--- src/rtl/div_pkg.sv ---
// Shared types and default widths for the sequential restoring divider.
package div_pkg;

  localparam int DEF_WIDTH_N = 32;
  localparam int DEF_WIDTH_D = 16;
  localparam int CNT_W       = $clog2(DEF_WIDTH_N);

  localparam logic [DEF_WIDTH_N-1:0] DBZ_QUOT = '1;

  typedef enum logic [1:0] {
    IDLE = 2'd0,
    CALC = 2'd1,
    DONE = 2'd2
  } state_t;

endpackage

--- src/rtl/seq_restoring_divider_if.sv ---
// Operand/result handshake bundle for seq_restoring_divider.
// Macro DIV_OVF_EN adds the ovf result flag.
interface seq_restoring_divider_if
  import div_pkg::*;
#(
  parameter int WIDTH_N = DEF_WIDTH_N,
  parameter int WIDTH_D = DEF_WIDTH_D
);

  logic               in_valid;
  logic               in_ready;
  logic [WIDTH_N-1:0] dividend;
  logic [WIDTH_D-1:0] divisor;
  logic               out_valid;
  logic               out_ready;
  logic [WIDTH_N-1:0] quotient;
  logic [WIDTH_D-1:0] remainder;
  logic               dbz;
`ifdef DIV_OVF_EN
  logic               ovf;

  modport master (
    output in_valid, dividend, divisor, out_ready,
    input  in_ready, out_valid, quotient, remainder, dbz, ovf
  );

  modport slave (
    input  in_valid, dividend, divisor, out_ready,
    output in_ready, out_valid, quotient, remainder, dbz, ovf
  );
`else
  modport master (
    output in_valid, dividend, divisor, out_ready,
    input  in_ready, out_valid, quotient, remainder, dbz
  );

  modport slave (
    input  in_valid, dividend, divisor, out_ready,
    output in_ready, out_valid, quotient, remainder, dbz
  );
`endif

endinterface

--- src/rtl/div_step.sv ---
// One restoring-division iteration: shift in a dividend bit, trial-subtract the divisor,
// keep the difference only when the subtract does not borrow.
module div_step #(
  parameter int WIDTH_D = 16
) (
  input  logic [WIDTH_D-1:0] r,
  input  logic               n_msb,
  input  logic [WIDTH_D-1:0] divisor,
  output logic [WIDTH_D-1:0] r_next,
  output logic               q_bit
);

  logic [WIDTH_D:0]   t;
  logic [WIDTH_D+1:0] sum;
  logic               unused_sum_msb;

  assign t = {r, n_msb};

  // t + ~d + 1 at WIDTH_D+1 bits; the carry out is set exactly when t >= divisor
  assign sum = {1'b0, t} + {1'b0, ~{1'b0, divisor}} + (WIDTH_D+2)'(1);

  assign q_bit  = sum[WIDTH_D+1];
  assign r_next = q_bit ? sum[WIDTH_D-1:0] : t[WIDTH_D-1:0];

  // r < divisor on entry, so the kept value always fits WIDTH_D bits
  assign unused_sum_msb = sum[WIDTH_D];

endmodule

--- src/rtl/seq_restoring_divider.sv ---
// Iterative unsigned restoring divider, one quotient bit per clock, valid/ready on both sides.
// Define DIV_OVF_EN to add the ovf flag (quotient wider than WIDTH_D bits, or divide-by-zero).
//
// state | meaning
// IDLE  | in_ready=1, waiting for in_valid; operands latched on acceptance
// CALC  | WIDTH_N iterations, count runs WIDTH_N-1 down to 0
// DONE  | out_valid=1, result held until out_ready
module seq_restoring_divider
  import div_pkg::*;
#(
  parameter int WIDTH_N = DEF_WIDTH_N,
  parameter int WIDTH_D = DEF_WIDTH_D
) (
  input logic                   clk,
  input logic                   rst_n,
  seq_restoring_divider_if.slave bus
);

  localparam int CW = $clog2(WIDTH_N);

  state_t             state, state_nxt;
  logic [CW-1:0]      cnt;
  logic [WIDTH_N-1:0] n_sh;
  logic [WIDTH_N-1:0] n_nxt;
  logic [WIDTH_D-1:0] r_q;
  logic [WIDTH_D-1:0] r_nxt;
  logic [WIDTH_D-1:0] div_q;
  logic               q_bit;
  logic               dbz_q;
  logic               div_zero;
`ifdef DIV_OVF_EN
  logic               ovf_q;
`endif

  div_step #(.WIDTH_D(WIDTH_D)) u_step (
    .r       (r_q),
    .n_msb   (n_sh[WIDTH_N-1]),
    .divisor (div_q),
    .r_next  (r_nxt),
    .q_bit   (q_bit)
  );

  assign div_zero = (bus.divisor == '0);

  // dividend shifts out the top while quotient bits shift in at the bottom
  assign n_nxt = {n_sh[WIDTH_N-2:0], q_bit};

  always_ff @(posedge clk or negedge rst_n) begin
    if (!rst_n) begin
      state <= IDLE;
    end else begin
      state <= state_nxt;
    end
  end

  always_comb begin
    state_nxt     = state;
    bus.in_ready  = 1'b0;
    bus.out_valid = 1'b0;
    case (state)
      IDLE: begin
        bus.in_ready = 1'b1;
        if (bus.in_valid) begin
          state_nxt = div_zero ? DONE : CALC;
        end
      end
      CALC: begin
        if (cnt == '0) begin
          state_nxt = DONE;
        end
      end
      DONE: begin
        bus.out_valid = 1'b1;
        if (bus.out_ready) begin
          state_nxt = IDLE;
        end
      end
      default: state_nxt = IDLE;
    endcase
  end

  always_ff @(posedge clk or negedge rst_n) begin
    if (!rst_n) begin
      cnt   <= '0;
      n_sh  <= '0;
      r_q   <= '0;
      div_q <= '0;
      dbz_q <= 1'b0;
`ifdef DIV_OVF_EN
      ovf_q <= 1'b0;
`endif
    end else begin
      case (state)
        IDLE: begin
          if (bus.in_valid) begin
            div_q <= bus.divisor;
            cnt   <= CW'(WIDTH_N - 1);
            dbz_q <= div_zero;
            if (div_zero) begin
              n_sh <= '1;
              r_q  <= bus.dividend[WIDTH_D-1:0];
            end else begin
              n_sh <= bus.dividend;
              r_q  <= '0;
            end
`ifdef DIV_OVF_EN
            ovf_q <= div_zero;
`endif
          end
        end
        CALC: begin
          n_sh <= n_nxt;
          r_q  <= r_nxt;
          cnt  <= cnt - CW'(1);
`ifdef DIV_OVF_EN
          if (cnt == '0) begin
            ovf_q <= ((n_nxt >> WIDTH_D) != '0);
          end
`endif
        end
        default: ;
      endcase
    end
  end

  assign bus.quotient  = n_sh;
  assign bus.remainder = r_q;
  assign bus.dbz       = dbz_q;
`ifdef DIV_OVF_EN
  assign bus.ovf       = ovf_q;
`endif

endmodule

--- src/flat_wrapper.sv ---
// flat-port wrapper written by rule: the top's interface ports become plain ports
module seq_restoring_divider_flat import div_pkg::*;
#(
  parameter int WIDTH_N = DEF_WIDTH_N,
  parameter int WIDTH_D = DEF_WIDTH_D
)
  (clk, rst_n, bus_in_valid, bus_dividend, bus_divisor, bus_out_ready, bus_in_ready, bus_out_valid, bus_quotient, bus_remainder, bus_dbz);
  seq_restoring_divider_if #(.WIDTH_N(WIDTH_N), .WIDTH_D(WIDTH_D)) bus_i ();
  input logic clk;
  input logic rst_n;
  input wire logic [$bits(bus_i.in_valid)-1:0] bus_in_valid;
  input wire logic [$bits(bus_i.dividend)-1:0] bus_dividend;
  input wire logic [$bits(bus_i.divisor)-1:0] bus_divisor;
  input wire logic [$bits(bus_i.out_ready)-1:0] bus_out_ready;
  output wire logic [$bits(bus_i.in_ready)-1:0] bus_in_ready;
  output wire logic [$bits(bus_i.out_valid)-1:0] bus_out_valid;
  output wire logic [$bits(bus_i.quotient)-1:0] bus_quotient;
  output wire logic [$bits(bus_i.remainder)-1:0] bus_remainder;
  output wire logic [$bits(bus_i.dbz)-1:0] bus_dbz;
  assign bus_i.in_valid = bus_in_valid;
  assign bus_i.dividend = bus_dividend;
  assign bus_i.divisor = bus_divisor;
  assign bus_i.out_ready = bus_out_ready;
  assign bus_in_ready = bus_i.in_ready;
  assign bus_out_valid = bus_i.out_valid;
  assign bus_quotient = bus_i.quotient;
  assign bus_remainder = bus_i.remainder;
  assign bus_dbz = bus_i.dbz;
  seq_restoring_divider #(.WIDTH_N(WIDTH_N), .WIDTH_D(WIDTH_D)) u_core (.clk(clk), .rst_n(rst_n), .bus(bus_i));
endmodule
--- config.mk ---
export PLATFORM = asap7
export DESIGN_NAME = seq_restoring_divider_flat
export DESIGN_NICKNAME = d
export VERILOG_FILES = /design/src/rtl/div_pkg.sv /design/src/rtl/seq_restoring_divider_if.sv /design/src/rtl/div_step.sv /design/src/rtl/seq_restoring_divider.sv /design/src/flat_wrapper.sv
export SDC_FILE = /design/constraint.sdc
export NUM_CORES = 1
export LEC_CHECK = 0
export BUFFER_PORTS_ARGS = -buffer_cell BUFx4_ASAP7_75t_R
export CORE_MARGIN = 2.5
export CORE_UTILIZATION = 30
export CORNER = BC
export DETAILED_ROUTE_END_ITERATION = 10
export PLACE_DENSITY = 0.62
export SLEW_MARGIN = 25
export SYNTH_ARGS = -nofsm -noshare
export SYNTH_HDL_FRONTEND = slang
export SYNTH_SLANG_ARGS = --single-unit
export TNS_END_PERCENT = 50
--- constraint.sdc ---
# times in ps, capacitances in fF
create_clock -name clk -period 240 [get_ports clk]
set_clock_uncertainty 20 [all_clocks]
set_input_delay 48 -clock clk [delete_from_list [all_inputs] [get_ports clk]]
set_output_delay 48 -clock clk [all_outputs]
set_load 10 [all_outputs]
==> results of run 1 <==
[synthesized netlist by cell type, types with 2 or more instances]
| master | count |
|---|---|
| OR2x2 | 11 |
| OR3x2 | 5 |
| OA31x2 | 2 |
| NAND2x1 | 19 |
| BUFx6f | 2 |
| XOR2x2 | 6 |
| INVx1 | 59 |
| OAI21x1 | 8 |
| AOI21x1 | 3 |
| XNOR2x2 | 15 |
| BUFx3 | 3 |
| AO22x1 | 9 |
| NAND3x1 | 2 |
| OR4x1 | 4 |
| MAJx2 | 3 |
| INVx2 | 4 |
| AND4x1 | 18 |
| OR5x1 | 5 |
| XNOR2x1 | 2 |
| AND3x1 | 36 |
| AO221x1 | 21 |
| NOR2x1 | 19 |
| AOI22x1 | 2 |
| AO21x1 | 77 |
| OR3x1 | 29 |
| AO32x1 | 12 |
| DFFASRHQNx1 | 72 |
| OA211x2 | 32 |
| OA21x2 | 11 |
| BUFx2 | 31 |
| AND2x2 | 29 |
[worst max-delay path: stages, from the launching register on]
cell         delay [ps]
DFFASRHQNx1          53
NOR2x2               13
FAx1                 17
BUFx3                20
MAJx2                20
OA211x2              25
NOR2x1               12
XNOR2x2              26
OA211x2              25
OR3x2                22
[logic make-up (layout without fill, tap and decap cells)]
kind of cell | Yosys count | in the layout | share of synthesized area, %
fa+ha+maj | 4 | 4 | 0.806
simple gates | 181 | 181 | 22.5
compound gates | 183 | 184 | 27.3
other cells | 1 | 72 | 0.0589
buf+inv | 99 | 291 | 7.58
flops | 72 | 72 | 36.8
xor+xnor | 23 | 23 | 5.01
[cell usage in the layout, fill, tap and decap left out, types with 4 or more instances in the layout]
| cell type | instances |
|---|---|
| BUFx4 | 106 |
| BUFx3 | 91 |
| AO21x1 | 78 |
| DFFASRHQNx1 | 72 |
| TIEHIx1 | 72 |
| INVx1 | 47 |
| AND3x1 | 36 |
| OA211x2 | 32 |
| OR3x1 | 29 |
| AND2x2 | 25 |
| AO221x1 | 21 |
| NAND2x1 | 19 |
| NOR2x1 | 18 |
| AND4x1 | 18 |
| XNOR2x2 | 15 |
| INVx2 | 12 |
| AO32x1 | 12 |
| BUFx2 | 12 |
| OA21x2 | 11 |
| OR2x2 | 11 |
| AO22x1 | 9 |
| OAI21x1 | 8 |
| XOR2x2 | 6 |
| BUFx6f | 6 |
| OR5x1 | 5 |
| AND2x4 | 5 |
| OR3x2 | 5 |
| BUFx4f | 5 |
| INVx3 | 4 |
| OR4x1 | 4 |
[flip-flops by register name, summed over array words and instances (netlist names)]
signal	flops
u_core.cnt	5
u_core.state	2
u_core.div_q	16
u_core.bus.quotient	32
u_core.bus.remainder	16
u_core.bus.dbz	1
[path summary, 6_finish.rpt]
kind                                      start                      end  slack [ps]  cells past startpoint
worst max-delay path            u_core.div_q[0]  u_core.bus.remainder[8]         -18                      9
worst min-delay path                      rst_n          u_core.div_q[0]          -3                      1
worst max register to register  u_core.div_q[0]  u_core.bus.remainder[8]         -18                      9
worst min register to register    u_core.cnt[2]            u_core.cnt[2]          27                      1
max in group asynchronous                 rst_n  u_core.bus.remainder[7]         148                      1
min in group clk                bus_divisor[11]         u_core.div_q[11]           7                      3
[final cells by class]
class	count	area, um2	area share [%]
Tie cell	72	3.15	3.12
Inverter	63	3.05	3.02
Multi-Input combinational cell	392	41.6	41.3
Timing Repair Buffer	212	20.6	20.5
Clock inverter	5	0.467	0.463
Tap cell	114	3.32	3.30
Sequential cell	72	27.3	27.1
Clock buffer	11	1.27	1.26
[per-stage QoR]
stage	utilization (%)	setup slack, ps
finish	41.8	-18.0
global route	41.8	-23.1
CTS	41.6	-20.8
detailed placement	40.3	-25.2
global placement	40.3	-25.8
floorplan	-	-19.4
[layer usage]
layer,wire (um),share of wire [%],vias up,global-route usage [%]
M7,0,0,-,0
M6,0,0,0,0
M5,97,4.4,0,1.90
M4,196,8.9,83,2.21
M3,1090,50,391,12.5
M2,807,37,3730,12.6
M1,-,-,2478,-
[power by group]
part           internal [uW]  switching [uW]
clock network            141             188
logic                   1980            1980
registers                754             157
[repair_timing]
action	in CTS	in global routing
setup buffers	3	4
gates cloned	2	0
setup endpoints to repair	19	21
pin swaps	7	10
gates resized for setup	6	9
hold buffers	12	0
hold endpoints to repair	12	0
==> impl_metrics.py, run 1 <==
metrics = {
    "floorplan": {
        "start_util_pct": 30.8,
        "dieArea_um2": 430,
        "row_count": 57,
        "core_um2": 241,
        "io_pins": 103,
        "die_x_um": 20.7,
        "die_h_um": 20.7,
    },
    "drt": {
        "vias_per_cell": 7.10,
        "vias": 6682,
        "finalWirelength_mm": 2.20,
        "ant_nets": 0,
        "wl_per_cell_um": 2.33,
        "drt_pass1_iterations": 4,
        "drt-initial-drc-count": 209,
        "drc": 0,
    },
    "layout": {
        "antenna_cells": 0,
        "final_cells": 941,
        "fill_cells": 1275,
        "syn_to_final_growth_pct": 35.8,
        "layout.nets": 875,
        "drive_gt1_share_pct": 44.5,
        "fin_area_um2": 101,
    },
    "global_route": {
        "grt_usage_pct": 6.01,
        "first_global_vias": 6086,
        "grt_max_degree": 73,
        "grt_pass1_wl_mm": 3.33,
        "grt_overflow": 0,
    },
    "placed_design": {
        "dp_hpwl_mm": 1.69,
        "dpl-instance-area_um2": 97.0,
        "gp_congestion": 0.566,
        "port_buffers": 102,
        "placedCellCount": 904,
    },
    "flow_run": {
        "maxCapViolCount": 0,
    },
    "clock_network": {
        "cts_buffer_depth": 2,
        "path_clk_slew_ps": 19,
        "cts_sinks": 72,
        "worstSkewPairLatency_ps": 50,
        "cts_tree": "done",
        "numCtsBuffers": 9,
        "clock-root-buffer": "BUFx4",
        "htree_levels": 3,
    },
    "synthesis": {
        "async_flop_share_pct": 100,
        "synthCells": 563,
        "synth_flop_cell": "DFFASRHQNx1",
        "synth.cell_area_um2": 74.2,
        "synth.largest_area_cell": "DFFASRHQNx1",
        "synth_cell_types": 43,
        "synthTopCellsByArea": "DFFASRHQNx1 (37%), AO21x1 (9.1%), OA211x2 (5.0%), AND3x1 (4.2%), AO221x1 (4.1%)",
        "syn_area_per_cell_um2": 0.132,
        "synth_top_area_share_pct": 36.8,
        "synth.ff_latch_count": 72,
        "yosysSeqAreaShare_pct": 36.8,
        "yosysWarnings": 1,
    },
    "critical_path": {
        "cp_max_fo": 2,
        "startpoint_type": "register",
        "worst_ep_arrival_time_ps": 283,
        "critPathCaptureType": "register",
        "worstSetupPathType": "register to register",
        "cp.required_ps": 265,
    },
    "run_status": {
        "status": "finished with violations",
        "violations": "negative hold slack, negative setup slack",
    },
    "timing": {
        "setup_slack_ps": -18.0,
        "setup_tns_ps": -133,
        "drv_slew": 0,
        "finalHoldViolations": 12,
        "period_needed_ps": 258,
        "relSlewSlack_pct": 39.0,
        "worst_pin_slew_ps": 195,
        "max_freq_mhz": 3880,
        "rsz0062_at_grt": "true",
        "final_min_period_over_clock_period_pct": 107,
        "holdWs_ps": -2.59,
        "setup_viol_count_final": 17,
    },
    "power_and_ir_drop": {
        "vdd_drop_max_mv": 24.1,
        "power_uw": 5200,
        "powerDensity_mw_per_mm2": 51600,
        "leakage_uw": 0.0581,
    },
    "worst_hold_path": {
        "hold_class": "input pin to async pin",
    },
}
(Power assumes the default switching activity.)
==> run 2, diff against run 1 <==
--- a/config.mk
+++ b/config.mk
@@ -5,12 +5,14 @@
 export SDC_FILE = /design/constraint.sdc
 export NUM_CORES = 1
 export LEC_CHECK = 0
+export ABC_AREA = 1
+export ABC_CLOCK_PERIOD_IN_PS = 240
 export BUFFER_PORTS_ARGS = -buffer_cell BUFx4_ASAP7_75t_R
 export CORE_MARGIN = 2.5
 export CORE_UTILIZATION = 30
 export CORNER = BC
 export DETAILED_ROUTE_END_ITERATION = 10
-export PLACE_DENSITY = 0.62
+export PLACE_DENSITY = 0.61
 export SLEW_MARGIN = 25
 export SYNTH_ARGS = -nofsm -noshare
 export SYNTH_HDL_FRONTEND = slang
==> impl_metrics.py, run 2 <==
metrics = {
    "critical_path": {
        "critPathLaunch": "u_core.div_q[2]",
        "worst-path-buf-inv": 1,
        "crit_slowest_cell": "DFFASRHQNx1",
        "crit_chain": "BUFx3 -> XNOR2x2 -> AND2x2 -> AOI21x1 -> OAI21x1 -> XNOR2x2 -> AOI21x1 -> OAI21x1 -> AOI21x1",
        "startpoint_type": "register",
        "slowest_delay_ps": 59,
        "cp.required_ps": 254,
        "worstSetupPathType": "register to register",
        "critPathCaptureType": "register",
        "r2r_slack_ps": -1,
        "cp_max_fo": 5,
        "reg2reg_to": "u_core.bus.remainder[8]",
        "worst_ep_arrival_time_ps": 255,
        "reg2reg_depth": 9,
        "r2r_start": "u_core.div_q[2]",
        "cpMostUsedCell": "AOI21x1",
        "cp_top_family": "flip-flops",
    },
    "timing": {
        "max_freq_mhz": 4150,
        "setup_viol_count_final": 1,
        "period_needed_ps": 241,
        "worst_pin_slew_ps": 120,
        "drv_slew": 0,
        "setup_tns_ps": -1.10,
        "final_min_period_over_clock_period_pct": 100,
        "finalHoldViolations": 1,
        "holdWs_ps": -1.89,
        "relSlewSlack_pct": 62.4,
        "setup_slack_ps": -1.10,
        "rsz0062_at_grt": "true",
    },
    "run_status": {
        "violations": "negative hold slack, negative setup slack",
        "status": "finished with violations",
    },
    "layout": {
        "final_common_cell": "BUFx4",
        "drive_gt1_share_pct": 39.0,
        "final_cells": 942,
        "mostFrequentLayoutCells": "BUFx4 (109), INVx1 (79), DFFASRHQNx1 (72), TIEHIx1 (72), BUFx3 (56)",
        "largest_reg_flops": 32,
        "syn_to_final_growth_pct": 32.7,
        "layout.nets": 875,
        "antenna_cells": 0,
    },
    "floorplan": {
        "die_h_um": 20.9,
        "io_pins": 103,
        "start_util_pct": 30.6,
        "row_count": 58,
        "die_x_um": 20.9,
        "dieArea_um2": 438,
        "core_um2": 249,
    },
    "placed_design": {
        "dp_hpwl_mm": 1.60,
        "placedCellCount": 885,
        "gp_congestion": 0.551,
        "port_buffers": 102,
    },
    "flow_run": {
        "maxCapViolCount": 0,
    },
    "drt": {
        "vias_per_cell": 6.34,
        "drc": 0,
        "drt-initial-drc-count": 119,
        "vias": 5974,
        "drt_pass1_iterations": 4,
        "finalWirelength_mm": 1.99,
        "wl_per_cell_um": 2.11,
        "ant_nets": 0,
    },
    "synthesis": {
        "synthSimpleGateAreaFrac_pct": 17.6,
        "syn_area_per_cell_um2": 0.131,
        "post-synth-top-count-cell": "INVx1",
        "synth.largest_area_cell": "DFFASRHQNx1",
        "async_flop_share_pct": 100,
        "synth_top_area_share_pct": 35.8,
        "synth_common_cells": "INVx1 (86), DFFASRHQNx1 (72), AOI21x1 (54)",
        "synth_adder_area_share_pct": 0.440,
        "synth_cell_types": 33,
        "synth_compound_area_share_pct": 31.3,
        "synth_comb_area_leader": "compound AO/OA/AOI/OAI gates",
        "synth.cell_area_um2": 76.2,
        "yosysWarnings": 1,
        "synth_flop_cell": "DFFASRHQNx1",
        "synthTopCellsByArea": "DFFASRHQNx1 (36%), AOI21x1 (8.3%), OAI21x1 (6.6%), NOR2x1 (6.0%), NAND2x1 (5.3%)",
        "yosysSeqAreaShare_pct": 35.8,
        "synth.ff_latch_count": 72,
        "synthCells": 580,
        "synth-xor-area-share_pct": 5.28,
    },
    "global_route": {
        "grt_overflow": 0,
        "first_global_vias": 5510,
        "grt_max_degree": 43,
        "grt_usage_pct": 5.46,
        "grt_pass1_wl_mm": 3.03,
    },
    "clock_network": {
        "clock-root-buffer": "BUFx4",
        "numCtsBuffers": 9,
        "htree_levels": 3,
        "path_clk_slew_ps": 19,
        "cts_tree": "done",
        "worstSkewPairLatency_ps": 48,
        "cts_buffer_depth": 2,
        "cts_sinks": 72,
    },
    "worst_hold_path": {
        "hold_class": "input pin to async pin",
    },
}
[run 2: worst max-delay path by stage]
stage,to,slack (ps),cells past startpoint
after global placement,u_core.bus.remainder[5],3,10
after floorplan,u_core.bus.remainder[6],-2,11
final,u_core.bus.remainder[8],-1,9
after global routing,u_core.bus.remainder[10],-8,11
after CTS,u_core.bus.remainder[12],-3,11
after detailed placement,u_core.bus.remainder[13],0.8,11
[run 2: area by class of cell]
| cell class | instances | area, um2 |
|---|---|---|
| Tap cell | 116 | 3.38 |
| Clock inverter | 5 | 0.408 |
| Inverter | 96 | 4.55 |
| Clock buffer | 10 | 0.991 |
| Sequential cell | 72 | 27.3 |
| Multi-Input combinational cell | 377 | 42.1 |
| Timing Repair Buffer | 194 | 19.3 |
| Fill cell | 1309 | 147 |
| Tie cell | 72 | 3.15 |
[run 2: per-stage QoR]
step / area (um2) / setup WS (ps) / util, %
after floorplan: 79.7 / -2.35 / -
after global placement: 95.8 / 2.80 / 38.5
after detailed placement: 95.8 / 0.756 / 38.5
after CTS: 98.6 / -2.85 / 39.7
after global routing: 101 / -7.75 / 40.7
final: 101 / -1.10 / 40.7
[run 2: kinds of logic after synthesis]
family | count (synthesis)
flops | 72
buf+inv | 130
fa+ha+maj | 2
compound gates | 206
simple gates | 144
xor+xnor | 25
other cells | 1
[run 2: timing repair]
action                                 4_1_cts  5_1_grt
hold buffers                                18        0
pin swaps                                    1       27
setup endpoints to repair                    9       17
endpoints found under the hold margin       57        0
setup buffers                                1       23
gates resized for setup                      1       10
[run 2: metal layers]
metal  vias to the layer above  GRT usage, %  routed length, um
M1                        2338             -                  -
M2                        3248          11.8                744
M3                         295          10.5                938
M4                          93          2.04                169
M5                           0          2.38                133
M6                           0             0                  0
M7                           -             0                  0
Power of run 2 is left out: the tool's default activity adds up to more than one toggle a clock period on the data nets, which glitch-free logic cannot reach.
